===== config.mk =====
export PLATFORM = asap7
export DESIGN_NAME = pe_inst_sequencer_flat
export DESIGN_NICKNAME = d
export VERILOG_FILES = /design/src/rtl/pe_inst_sequencer_if.sv /design/src/rtl/pe_inst_sequencer.sv /design/src/flat_wrapper.sv
export SDC_FILE = /design/constraint.sdc
export NUM_CORES = 1
export LEC_CHECK = 0
export BUFFER_PORTS_ARGS = -buffer_cell BUFx2_ASAP7_75t_R
export CAP_MARGIN = 40
export CORE_MARGIN = 3
export CORE_UTILIZATION = 40
export CORNER = TC
export CTS_BUF_LIST = BUFx2_ASAP7_75t_R BUFx4_ASAP7_75t_R BUFx8_ASAP7_75t_R
export CTS_CLUSTER_DIAMETER = 50
export DETAILED_ROUTE_END_ITERATION = 7
export PLACE_DENSITY = 0.67
export SETUP_SLACK_MARGIN = 5.0
export SYNTH_ARGS = -nofsm -noshare
export SYNTH_HDL_FRONTEND = slang
export SYNTH_SLANG_ARGS = --single-unit

===== constraint.sdc =====
# times in ps, capacitances in fF
create_clock -name clk -period 420 [get_ports clk]
set_clock_uncertainty 10 [all_clocks]
set_input_delay 21 -clock clk [delete_from_list [all_inputs] [get_ports clk]]
set_output_delay 21 -clock clk [all_outputs]
set_load 0.5 [all_outputs]

===== src/rtl/pe_inst_sequencer_if.sv =====
// -----------------------------------------------------------------------------
// pe_inst_sequencer_if
//
// Bundles every non-clock/reset signal of pe_inst_sequencer.
//
// Signals:
//   start        run request, honoured only while the sequencer is idle
//   pause        global stall; freezes all sequencer state
//   neuron_base  neuron start address, captured when a run starts
//   weight_base  weight start address, captured when a run starts
//   inst_addr    instruction memory address (driven by the sequencer)
//   inst_data    iteration count read combinationally at inst_addr
//   neuron_addr  neuron memory address (driven by the sequencer)
//   weight_addr  weight memory address (driven by the sequencer)
//   pe_vld_i     beat valid to the PE
//   pe_ctl       bit0 = first beat of an instruction, bit1 = last beat
//   busy         sequencer is not idle
//   done         one-cycle pulse at the end of a run
//
// Modports:
//   master  the sequencer itself
//   slave   the environment (controller, memories, PE)
// -----------------------------------------------------------------------------
interface pe_inst_sequencer_if #(
    parameter int INST_AW = 2,
    parameter int ADDR_W  = 16,
    parameter int ITER_W  = 8
);
    logic                start;
    logic                pause;
    logic [ADDR_W-1:0]   neuron_base;
    logic [ADDR_W-1:0]   weight_base;
    logic [INST_AW-1:0]  inst_addr;
    logic [ITER_W-1:0]   inst_data;
    logic [ADDR_W-1:0]   neuron_addr;
    logic [ADDR_W-1:0]   weight_addr;
    logic                pe_vld_i;
    logic [1:0]          pe_ctl;
    logic                busy;
    logic                done;

    modport master (
        input  start, pause, neuron_base, weight_base, inst_data,
        output inst_addr, neuron_addr, weight_addr, pe_vld_i, pe_ctl, busy, done
    );

    modport slave (
        output start, pause, neuron_base, weight_base, inst_data,
        input  inst_addr, neuron_addr, weight_addr, pe_vld_i, pe_ctl, busy, done
    );
endinterface


===== src/rtl/pe_inst_sequencer.sv =====
// -----------------------------------------------------------------------------
// pe_inst_sequencer
//
// Walks a small instruction memory in which each entry is an iteration count.
// For every instruction it spends one LOAD cycle fetching the count and then
// issues that many beats of neuron/weight addresses to a downstream PE, with
// first/last-beat markers on pe_ctl. Addresses run contiguously across all
// instructions of a run and wrap modulo 2^ADDR_W. An instruction with a count
// of zero costs one LOAD cycle and issues no beat. pause freezes every
// register and suppresses the beat of the current cycle.
//
// Ports:
//   clk    clock
//   rst_n  synchronous, active-low reset
//   bus    pe_inst_sequencer_if.master (start/pause/bases/instruction memory
//          in; instruction, neuron and weight addresses, PE strobes and
//          busy/done out)
// -----------------------------------------------------------------------------
module pe_inst_sequencer #(
    parameter int INST_NUM = 4,
    parameter int INST_AW  = 2,
    parameter int ADDR_W   = 16,
    parameter int ITER_W   = 8
) (
    input  logic                  clk,
    input  logic                  rst_n,
    pe_inst_sequencer_if.master   bus
);

    typedef enum logic [1:0] {
        S_IDLE,
        S_LOAD,
        S_RUN,
        S_DONE
    } state_t;

    localparam logic [INST_AW-1:0] LAST_INST = INST_AW'(INST_NUM - 1);

    state_t              state, state_next;
    logic [INST_AW-1:0]  inst_addr_q, inst_addr_next;
    logic [ADDR_W-1:0]   neuron_addr_q, neuron_addr_next;
    logic [ADDR_W-1:0]   weight_addr_q, weight_addr_next;
    logic [ITER_W-1:0]   iter_q, iter_next;
    logic [ITER_W-1:0]   cnt_q, cnt_next;

    logic                last_inst;
    logic                first_beat;
    logic                last_beat;
    logic                pe_vld;
    logic [1:0]          pe_ctl;

    assign last_inst  = (inst_addr_q == LAST_INST);
    assign first_beat = (iter_q == '0);
    // cnt_q is never zero while in RUN, so cnt_q-1 cannot underflow there.
    assign last_beat  = (iter_q == (cnt_q - ITER_W'(1)));

    // Next-state and beat outputs.
    always_comb begin
        // NOTE: every variable gets a default before any branch so no path
        // leaves one unassigned, which would otherwise infer a latch.
        state_next       = state;
        inst_addr_next   = inst_addr_q;
        neuron_addr_next = neuron_addr_q;
        weight_addr_next = weight_addr_q;
        iter_next        = iter_q;
        cnt_next         = cnt_q;
        pe_vld           = 1'b0;
        pe_ctl           = 2'b00;

        // A paused cycle keeps every register as it is and issues no beat.
        if (!bus.pause) begin
            unique case (state)
                S_IDLE: begin
                    if (bus.start) begin
                        state_next       = S_LOAD;
                        neuron_addr_next = bus.neuron_base;
                        weight_addr_next = bus.weight_base;
                        inst_addr_next   = '0;
                        iter_next        = '0;
                    end
                end

                S_LOAD: begin
                    cnt_next  = bus.inst_data;
                    iter_next = '0;
                    if (bus.inst_data == '0) begin
                        // Empty instruction: skip straight to the next one.
                        if (last_inst) begin
                            state_next = S_DONE;
                        end else begin
                            inst_addr_next = inst_addr_q + INST_AW'(1);
                        end
                    end else begin
                        state_next = S_RUN;
                    end
                end

                S_RUN: begin
                    pe_vld           = 1'b1;
                    pe_ctl           = {last_beat, first_beat};
                    neuron_addr_next = neuron_addr_q + ADDR_W'(1);
                    weight_addr_next = weight_addr_q + ADDR_W'(1);
                    if (last_beat) begin
                        iter_next = '0;
                        if (last_inst) begin
                            state_next = S_DONE;
                        end else begin
                            inst_addr_next = inst_addr_q + INST_AW'(1);
                            state_next     = S_LOAD;
                        end
                    end else begin
                        iter_next = iter_q + ITER_W'(1);
                    end
                end

                S_DONE: begin
                    state_next = S_IDLE;
                end

                default: begin
                    state_next = S_IDLE;
                end
            endcase
        end
    end

    // State and datapath registers.
    always_ff @(posedge clk) begin
        // NOTE: sequential state is written with non-blocking assignments so
        // every register samples the pre-edge values, whatever the order.
        if (!rst_n) begin
            state         <= S_IDLE;
            inst_addr_q   <= '0;
            neuron_addr_q <= '0;
            weight_addr_q <= '0;
            iter_q        <= '0;
            cnt_q         <= '0;
        end else begin
            state         <= state_next;
            inst_addr_q   <= inst_addr_next;
            neuron_addr_q <= neuron_addr_next;
            weight_addr_q <= weight_addr_next;
            iter_q        <= iter_next;
            cnt_q         <= cnt_next;
        end
    end

    assign bus.inst_addr   = inst_addr_q;
    assign bus.neuron_addr = neuron_addr_q;
    assign bus.weight_addr = weight_addr_q;
    assign bus.pe_vld_i    = pe_vld;
    assign bus.pe_ctl      = pe_ctl;
    assign bus.busy        = (state != S_IDLE);
    // done is held while DONE is paused, since the state itself is held.
    assign bus.done        = (state == S_DONE);

endmodule


===== src/flat_wrapper.sv =====
// flat-port wrapper written by rule: the top's interface ports become plain ports
module pe_inst_sequencer_flat 
#(
    parameter int INST_NUM = 4,
    parameter int INST_AW  = 2,
    parameter int ADDR_W   = 16,
    parameter int ITER_W   = 8
)
  (clk, rst_n, bus_start, bus_pause, bus_neuron_base, bus_weight_base, bus_inst_data, bus_inst_addr, bus_neuron_addr, bus_weight_addr, bus_pe_vld_i, bus_pe_ctl, bus_busy, bus_done);
  pe_inst_sequencer_if #(.INST_AW(INST_AW), .ADDR_W(ADDR_W), .ITER_W(ITER_W)) bus_i ();
  input  logic clk;
  input  logic rst_n;
  input wire logic [$bits(bus_i.start)-1:0] bus_start;
  input wire logic [$bits(bus_i.pause)-1:0] bus_pause;
  input wire logic [$bits(bus_i.neuron_base)-1:0] bus_neuron_base;
  input wire logic [$bits(bus_i.weight_base)-1:0] bus_weight_base;
  input wire logic [$bits(bus_i.inst_data)-1:0] bus_inst_data;
  output wire logic [$bits(bus_i.inst_addr)-1:0] bus_inst_addr;
  output wire logic [$bits(bus_i.neuron_addr)-1:0] bus_neuron_addr;
  output wire logic [$bits(bus_i.weight_addr)-1:0] bus_weight_addr;
  output wire logic [$bits(bus_i.pe_vld_i)-1:0] bus_pe_vld_i;
  output wire logic [$bits(bus_i.pe_ctl)-1:0] bus_pe_ctl;
  output wire logic [$bits(bus_i.busy)-1:0] bus_busy;
  output wire logic [$bits(bus_i.done)-1:0] bus_done;
  assign bus_i.start = bus_start;
  assign bus_i.pause = bus_pause;
  assign bus_i.neuron_base = bus_neuron_base;
  assign bus_i.weight_base = bus_weight_base;
  assign bus_i.inst_data = bus_inst_data;
  assign bus_inst_addr = bus_i.inst_addr;
  assign bus_neuron_addr = bus_i.neuron_addr;
  assign bus_weight_addr = bus_i.weight_addr;
  assign bus_pe_vld_i = bus_i.pe_vld_i;
  assign bus_pe_ctl = bus_i.pe_ctl;
  assign bus_busy = bus_i.busy;
  assign bus_done = bus_i.done;
  pe_inst_sequencer #(.INST_NUM(INST_NUM), .INST_AW(INST_AW), .ADDR_W(ADDR_W), .ITER_W(ITER_W)) u_core (.clk(clk), .rst_n(rst_n), .bus(bus_i));
endmodule

# Yosys cells after proc, flatten, opt, wreduce, memory -nomap -nowiden
# Index checks and enable logic that the tools add are counted.
[classes]
addsub = 5
n_eq_ne = 9
n_mux = 22
bitwise_logic = 1
reduce_logical = 11
[op_table]
columns = ["cell", "count"]
rows = [
  ["16-bit case mux with 2 select lines", 2],
  ["16-bit by 1-bit adder with 16-bit output, second input constant", 2],
  ["16-bit 2-to-1 mux", 2],
  ["8-bit case mux with 3 select lines", 1],
  ["2-bit 2-to-1 mux", 11],
  ["8-bit logical NOT", 2],
  ["8-bit 2-to-1 mux", 2],
  ["8-bit by 1-bit adder with 8-bit output, second input constant", 1],
  ["8-bit equality test", 1],
  ["2-bit case mux with 4 select lines", 1],
  ["8-bit by 1-bit subtractor with 8-bit output, second input constant", 1],
  ["2-bit equality test, second input constant", 3],
  ["2-bit case mux with 3 select lines", 1],
  ["3-bit AND reduction", 2],
  ["5-bit AND reduction", 1],
  ["2-bit by 1-bit inequality test with 1-bit output, second input constant", 2],
  ["4-bit AND reduction", 1],
  ["2-bit nonzero test", 2],
  ["3-bit by 2-bit inequality test with 1-bit output, second input constant", 1],
  ["3-bit nonzero test", 1],
  ["2-bit by 1-bit adder with 2-bit output, second input constant", 1],
  ["2-bit by 1-bit equality test with 1-bit output, second input constant", 1],
  ["2-bit logical NOT", 1],
  ["1-bit 2-to-1 mux", 2],
  ["3 further kinds", 3],
]
[totals]
register_bits = 52
in_bits = 44
out_inout_bits = 39
wordCells = 54

# Longest topological paths before layout
# Gate-level depths: netlist (run 1).
[logic_depth]
depth_word = 4
ltp_mapped = 8
ltp_nobuf = 7

# Least setup slack after synthesis (run 1)
# Ideal clock, no wire load.
[synth_path]
kind = "reg-to-reg"
from = "register u_core.neuron_addr_q[1], in the netlist u_core.bus.neuron_addr[1]"
to = "register u_core.neuron_addr_q[15], in the netlist u_core.bus.neuron_addr[15]"
setup_ps = 20.5
arrival_time_ps = 313.8
required_ps = 389.5
slack_ps = 75.7
path_stages_with_launch = 8
path_buffers = 1
synth_period_minus_slack_ps = 344.3
path_cell_list = "DFFHQNx1 -> OR5x2 -> OR5x1 -> BUFx6f -> OR4x1 -> OAI21x1 -> AO21x1 -> AND4x2"
[synth_via]
elab_chain_cells = 2
[synth_rtl]
columns = ["item", "line", "text"]
rows = [
  ["from (decl)", "pe_inst_sequencer.sv:41", "logic [ADDR_W-1:0] neuron_addr_q, neuron_addr_next;"],
  ["from (signal assigned)", "pe_inst_sequencer.sv:141", "neuron_addr_q <= neuron_addr_next;"],
  ["16-bit by 1-bit adder with 16-bit output", "pe_inst_sequencer.sv:101", "neuron_addr_next = neuron_addr_q + ADDR_W'(1);"],
  ["16-bit case mux with 2 select lines", "pe_inst_sequencer.sv:72", "unique case (state)"],
]
# No other way between the ends.
# A chain may end at the register's enable or synchronous reset.

# Worst setup path in the final report (run 1)
[layout_path]
from = "register u_core.cnt_q[1]"
to = "output bus_pe_ctl[1]"
[layout_via]
elab_chain_cells = 4
[layout_rtl]
columns = ["item", "line", "text"]
rows = [
  ["from (decl)", "pe_inst_sequencer.sv:44", "logic [ITER_W-1:0] cnt_q, cnt_next;"],
  ["from (signal assigned)", "pe_inst_sequencer.sv:144", "cnt_q <= cnt_next;"],
  ["8-bit by 1-bit subtractor with 8-bit output", "pe_inst_sequencer.sv:55", "assign last_beat = (iter_q == (cnt_q - ITER_W'(1)));"],
  ["8-bit equality test", "pe_inst_sequencer.sv:55", ""],
  ["2-bit 2-to-1 mux", "pe_inst_sequencer.sv:72", ""],
  ["2-bit 2-to-1 mux", "pe_inst_sequencer.sv:71", "if (!bus.pause) begin"],
  ["to (decl)", "flat_wrapper.sv:22", "output wire logic [$bits(bus_i.pe_ctl)-1:0] bus_pe_ctl;"],
]
# No other way between the ends.

==> results of run 1 <==
[cell families (layout without fill, tap and decap cells)]
| family | count (synthesis) | in the layout |
|---|---|---|
| compound gates | 130 | 130 |
| simple gates | 123 | 123 |
| buf+inv | 74 | 197 |
| flops | 52 | 52 |
| xor+xnor | 12 | 12 |
[worst paths after layout]
check	slack, ps	from	cells after the start	to
max	26	u_core.cnt_q[1]	7	bus_pe_ctl[1]
min	3	bus_neuron_base[12]	3	u_core.bus.neuron_addr[12]
max reg2reg	43	u_core.bus.neuron_addr[1]	7	u_core.bus.neuron_addr[15]
min reg2reg	52	u_core.bus.weight_addr[12]	1	u_core.bus.weight_addr[12]
[per-stage QoR]
step           util (%)  area [um^2]  instances  worst slack [ps]  hold WS [ps]
6_report           51.7         59.1        592              25.6          3.40
5_1_grt            51.7         59.1        592              8.61          1.46
4_1_cts            51.1         58.3        582              12.3         0.172
3_5_place_dp       47.5         54.3        531              59.9          45.3
3_3_place_gp       47.5         54.3        531              63.0          45.1
2_1_floorplan         -         47.5        391              75.7          25.6
[registers in the layout (all words and copies together), names as in the netlist]
| register | count |
|---|---|
| u_core.bus.weight_addr | 16 |
| u_core.iter_q | 8 |
| u_core.state | 2 |
| u_core.bus.neuron_addr | 16 |
| u_core.cnt_q | 8 |
| u_core.bus.inst_addr | 2 |
[power groups by stage]
| stage | Combinational [W] | Clock [W] | Sequential [W] |
|---|---|---|---|
| final | 0.000132 | 0.0000828 | 0.000184 |
| after global routing | 0.000139 | 0.0000888 | 0.000185 |
| after CTS | 0.000131 | 0.0000839 | 0.000184 |
| after detailed placement | 0.000123 | 0 | 0.000190 |
| after global placement | 0.000122 | 0 | 0.000190 |
| after floorplan | 0.0000968 | 0 | 0.000186 |
[layout make-up]
type                            count  share of cell area [%]
Multi-Input combinational cell    265                    47.8
Clock buffer                        7                    1.46
Tap cell                           78                    3.85
Timing Repair Buffer              141                    17.6
Inverter                           49                    3.65
Sequential cell                    52                    25.7
[routing by layer]
metal | global-route usage (%) | up-vias | share of wire (%)
M6 | 0 | 0 | 0
M7 | 0 | - | 0
M3 | 9.67 | 224 | 45
M5 | 2.29 | 0 | 6.5
M4 | 3.25 | 60 | 12
M1 | - | 1642 | -
M2 | 10.6 | 2262 | 36
[what timing repair did]
item                                    4_1_cts  5_1_grt
resized for setup                             0        1
endpoints found under the setup margin        0        1
hold buffers                                 44       10
hold endpoints to repair                     28       10
setup buffers                                 0        0
[cells in the mapped netlist (all sizes together)]
cell type	count	area [um^2]
AND2	15	1.31
AND3	15	1.31
AND4	3	0.321
AND5	3	0.350
AO21	36	3.15
AO211	1	0.233
AO22	1	0.131
AO221	2	0.292
AO31	1	0.233
AO32	3	0.350
AOI21	4	0.467
AOI211	1	0.175
AOI22	1	0.146
AOI221	5	1.02
BUF	25	1.97
DFFHQN	52	15.2
INV	49	2.14
NAND2	20	1.75
NOR2	7	0.612
OA21	23	2.35
OA211	30	3.50
OA22	6	0.875
OA31	1	0.219
OAI21	11	1.28
OAI22	4	0.583
OR2	10	0.875
OR3	32	2.80
OR4	13	1.36
OR5	5	0.598
XNOR2	8	1.28
XOR2	4	0.642
[critical path, cell delays in order, from the launching register on]
cell and delay [ps]:
DFFHQNx1 75, AND4x2 59, XNOR2x2 42, OR4x1 47, OR3x1 32, OR2x2 23, INVx1 8, BUFx2 17
[cells in the final DEF, fill, tap and decap left out, types with 15 or more instances in the layout]
cell and instances:
OA21x2 23, OR3x1 32, AO21x1 36, AND3x1 15, INVx1 48, AND2x2 15, BUFx2 136, DFFHQNx1 52
NAND2x1 20, OA211x2 30
==> impl_metrics.env, run 1 <==
export IMPL_status="finished clean"
export IMPL_cts_sinks=52
export IMPL_synth_nets=435
export IMPL_grt_pass1_vias=3758
export IMPL_setup_violations_final=0
export IMPL_hold_violations=0
export IMPL_dp_hpwl_um=979
export IMPL_portBuffers=82
export IMPL_total_power_w=0.000399
export IMPL_dr_wl_m3_um=581
export IMPL_fin_crit_sh_pct=93.9
export IMPL_fmax_mhz=2540
export IMPL_synth_simple_area_share_pct=23.8
export IMPL_synth_xor_xnor_area_share_pct=4.05
export IMPL_hold_path_class="input pin to register"
export IMPL_clk_pin_slew_worst_paths_ps=27
export IMPL_ys_types=35
export IMPL_initial_core_util_pct=41.5
export IMPL_cts_buffers=5
export IMPL_syn_to_final_growth_pct=24.4
export IMPL_wl_um=1290
export IMPL_wl_per_cell_um=2.18
export IMPL_pin_count=83
export IMPL_seq_area_frac_synth_pct=31.9
export IMPL_fill_cells=617
export IMPL_worstPathArrival_ps=363
export IMPL_power_frac_seq_pct=46.2
export IMPL_place_congestion=0.528
export IMPL_maxCapViolCount=0
export IMPL_synth_area_um2=47.5
export IMPL_fin_setup_tns_ps=0
export IMPL_swShare_pct=30.2
export IMPL_power_share_clock_pct=20.8
export IMPL_cts_buffer_depth=2
export IMPL_synth_compound_area_share_pct=31.6
export IMPL_grt_usage_pct=5.26
export IMPL_yosys_warnings=1
export IMPL_drtAntennaViolNets=0
export IMPL_synth_fa_ha_area_share_pct=0
export IMPL_crit_required_ps=389
export IMPL_avgViaCountPerCell=7.07
export IMPL_combPwrFrac_pct=33.1
export IMPL_multiInputGateArea_um2=28.2
export IMPL_insertion_delay_ps=61
export IMPL_drtPass1Iterations=3
export IMPL_power_density_nw_per_um2=6740
export IMPL_leakagePower_nw=51.7
export IMPL_layout_nets=558
export IMPL_crit_fanout=7
export IMPL_synth_seq_cells=52
export IMPL_grt_first_pass_wirelength_um=1940
export IMPL_p_sw_w=0.000121
export IMPL_remaining_drc_errors=0
export IMPL_period_needed_ps=394
export IMPL_vdd_drop_max_mv=3.19
export IMPL_register_area_um2=15.2
export IMPL_slew_headroom_pct=58.4
export IMPL_die_area_um2=285
export IMPL_drt_m2_wl_um=467
export IMPL_cts_root_buf="BUFx4"
export IMPL_die_y_um=16.9
export IMPL_route_m4_wl_um=155
export IMPL_critical_path_class="register to output port"
export IMPL_worst_pin_slew_ps=133
export IMPL_grt_overflow=0
export IMPL_drv_slew=0
export IMPL_routed_via_count=4188
export IMPL_worstSetupEndpointType="output port"
export IMPL_rows=39
export IMPL_chipWidth_um=16.9
export IMPL_rsz0062_at_grt="false"
export IMPL_antennaDiodeCount=0
export IMPL_cts_tree="done"
export IMPL_startpoint_type="register"
export IMPL_synthesis_instances=391
export IMPL_syn_area_per_cell_um2=0.121
export IMPL_synth_comb_area_leader="compound AO/OA/AOI/OAI gates"
export IMPL_internal_power_w=0.000278
export IMPL_first_iter_violations=97
export IMPL_coreArea_um2=114
export IMPL_drive_above_1_share_pct=49.2
export IMPL_cts_max_level=2
export IMPL_grt_start_max_net_pins=37
No activity file was read; power rests on OpenSTA's default activity.
==> inputs of run 2 (changes only) <==
--- a/config.mk
+++ b/config.mk
@@ -7,13 +7,15 @@
 export LEC_CHECK = 0
 export BUFFER_PORTS_ARGS = -buffer_cell BUFx2_ASAP7_75t_R
 export CAP_MARGIN = 40
+export CELL_PAD_IN_SITES_DETAIL_PLACEMENT = 1
+export CELL_PAD_IN_SITES_GLOBAL_PLACEMENT = 1
 export CORE_MARGIN = 3
 export CORE_UTILIZATION = 40
 export CORNER = TC
 export CTS_BUF_LIST = BUFx2_ASAP7_75t_R BUFx4_ASAP7_75t_R BUFx8_ASAP7_75t_R
 export CTS_CLUSTER_DIAMETER = 50
 export DETAILED_ROUTE_END_ITERATION = 7
-export PLACE_DENSITY = 0.67
+export PLACE_DENSITY = 0.82
 export SETUP_SLACK_MARGIN = 5.0
 export SYNTH_ARGS = -nofsm -noshare
 export SYNTH_HDL_FRONTEND = slang
==> run 2 against run 1 <==
  * Core utilization fell by 0.26 points
  * Largest power group unchanged
  * Routed wire length rose by 4.5%
  * Non-clock buffer count fell by 3
  * First-iteration DRC count increased by 8.2%
==> impl_metrics.env, run 2 (synthesized netlist as in run 1, its figures left out) <==
export IMPL_wl_per_cell_um=2.28
export IMPL_grt_start_max_net_pins=43
export IMPL_finalWorstSetupSlack_ps=23.4
export IMPL_dp_cells=530
export IMPL_drv_slew=0
export IMPL_grt_first_pass_wirelength_um=2050
export IMPL_avgViaCountPerCell=6.91
export IMPL_cts_sinks=52
export IMPL_rows=39
export IMPL_dp_hpwl_um=1020
export IMPL_drtAntennaViolNets=0
export IMPL_hold_path_class="input pin to register"
export IMPL_leakagePower_nw=51.3
export IMPL_die_area_um2=285
export IMPL_cts_max_level=2
export IMPL_crit_fanout=7
export IMPL_period_needed_ps=397
export IMPL_cts_buffers=5
export IMPL_stdcell_count=590
export IMPL_pin_count=83
export IMPL_wl_um=1350
export IMPL_initial_core_util_pct=41.5
export IMPL_antennaDiodeCount=0
export IMPL_fmax_mhz=2520
export IMPL_pre_cts_ws_ps=51.4
export IMPL_grt_pass1_vias=3984
export IMPL_fill_cells=829
export IMPL_clk_pin_slew_worst_paths_ps=33
export IMPL_worst_pin_slew_ps=139
export IMPL_remaining_drc_errors=0
export IMPL_fin_setup_tns_ps=0
export IMPL_drive_above_1_share_pct=49.2
export IMPL_grt_overflow=0
export IMPL_syn_to_final_growth_pct=23.8
export IMPL_portBuffers=82
export IMPL_chipWidth_um=16.9
export IMPL_startpoint_type="register"
export IMPL_drtPass1Iterations=4
export IMPL_layout_nets=555
export IMPL_cts_tree="done"
export IMPL_layout_commonest_cell="BUFx2"
export IMPL_critical_path_class="register to output port"
export IMPL_status="finished clean"
export IMPL_maxCapViolCount=0
export IMPL_coreArea_um2=114
export IMPL_cpPeakStageDelay_ps=76
export IMPL_hold_violations=0
export IMPL_cts_buffer_depth=2
export IMPL_path_cells="AND4x2 -> XNOR2x2 -> OR4x1 -> OR3x1 -> OR2x2 -> INVx1 -> BUFx2"
export IMPL_worstSetupEndpointType="output port"
export IMPL_routed_via_count=4076
export IMPL_place_congestion=0.543
export IMPL_cp_slowest_cell="DFFHQNx1"
export IMPL_total_power_w=0.000393
export IMPL_cts_setup_buffers=0
export IMPL_cts_root_buf="BUFx4"
export IMPL_die_y_um=16.9
export IMPL_layout_common_cells="134 x BUFx2, 51 x DFFHQNx1, 48 x INVx1"
export IMPL_first_iter_violations=105
export IMPL_vdd_drop_max_mv=2.65
export IMPL_rsz0062_at_grt="false"
export IMPL_crit_required_ps=389
export IMPL_fin_crit_sh_pct=94.4
export IMPL_worstPathArrival_ps=366
export IMPL_grt_usage_pct=5.51
export IMPL_power_density_nw_per_um2=6690
export IMPL_insertion_delay_ps=61
export IMPL_slew_headroom_pct=56.6
export IMPL_setup_violations_final=0
==> run 2: area by class of cell <==
class	instances	area, um^2	share of cell area (%)
Clock inverter	3	0.277	0.471
Clock buffer	5	0.510	0.868
Sequential cell	52	15.2	25.8
Multi-Input combinational cell	265	28.2	48.0
Timing Repair Buffer	138	10.2	17.3
Inverter	49	2.16	3.67
Tap cell	78	2.27	3.87
==> run 2: worst max-delay path, delay by kind of cell, from the launching register on <==
kind / cells / cell delay, ps
AND/OR/NAND/NOR: 4 / 161
flip-flops: 1 / 76
XOR/XNOR: 1 / 41
buffers and inverters: 2 / 25
==> run 2: stage by stage <==
step	instance area, um^2	util [%]	hold slack [ps]
after floorplan	47.5	-	25.6
after global placement	54.2	47.4	45.9
after detailed placement	54.2	47.4	46.7
after CTS	58.8	51.4	3.81
after global routing	58.8	51.4	2.92
final	58.8	51.4	5.24
==> run 2: final timing paths <==
check,to,slack (ps),start,cells after the start
hold reg to reg,u_core.bus.weight_addr[12],53,u_core.bus.weight_addr[12],1
setup / recovery,bus_pe_ctl[1],23,u_core.cnt_q[1],7
setup reg to reg,u_core.bus.weight_addr[15],53,u_core.state[1],7
hold / removal,u_core.bus.weight_addr[1],5,bus_weight_base[1],4
==> run 2: power breakdown <==
group	internal [W]	switching, W
clock	0.0000257	0.0000519
sequential	0.000167	0.0000167
combinational	0.0000725	0.0000594
==> run 2: what timing repair did <==
| action | 4_1_cts | 5_1_grt |
|---|---|---|
| setup endpoints to repair | 0 | 2 |
| hold buffers | 52 | 0 |
| hold endpoints to repair | 38 | 0 |
| resized for setup | 0 | 2 |
==> run 2: layer usage <==
layer / part of all wire [%] / routed length (um) / global-route usage [%] / vias up
M7: 0 / 0 / 0 / -
M6: 0 / 0 / 0 / 0
M5: 6.3 / 85 / 2.27 / 0
M4: 11 / 144 / 2.93 / 55
M3: 47 / 627 / 10.8 / 214
M2: 36 / 488 / 10.9 / 2170
M1: - / - / - / 1637
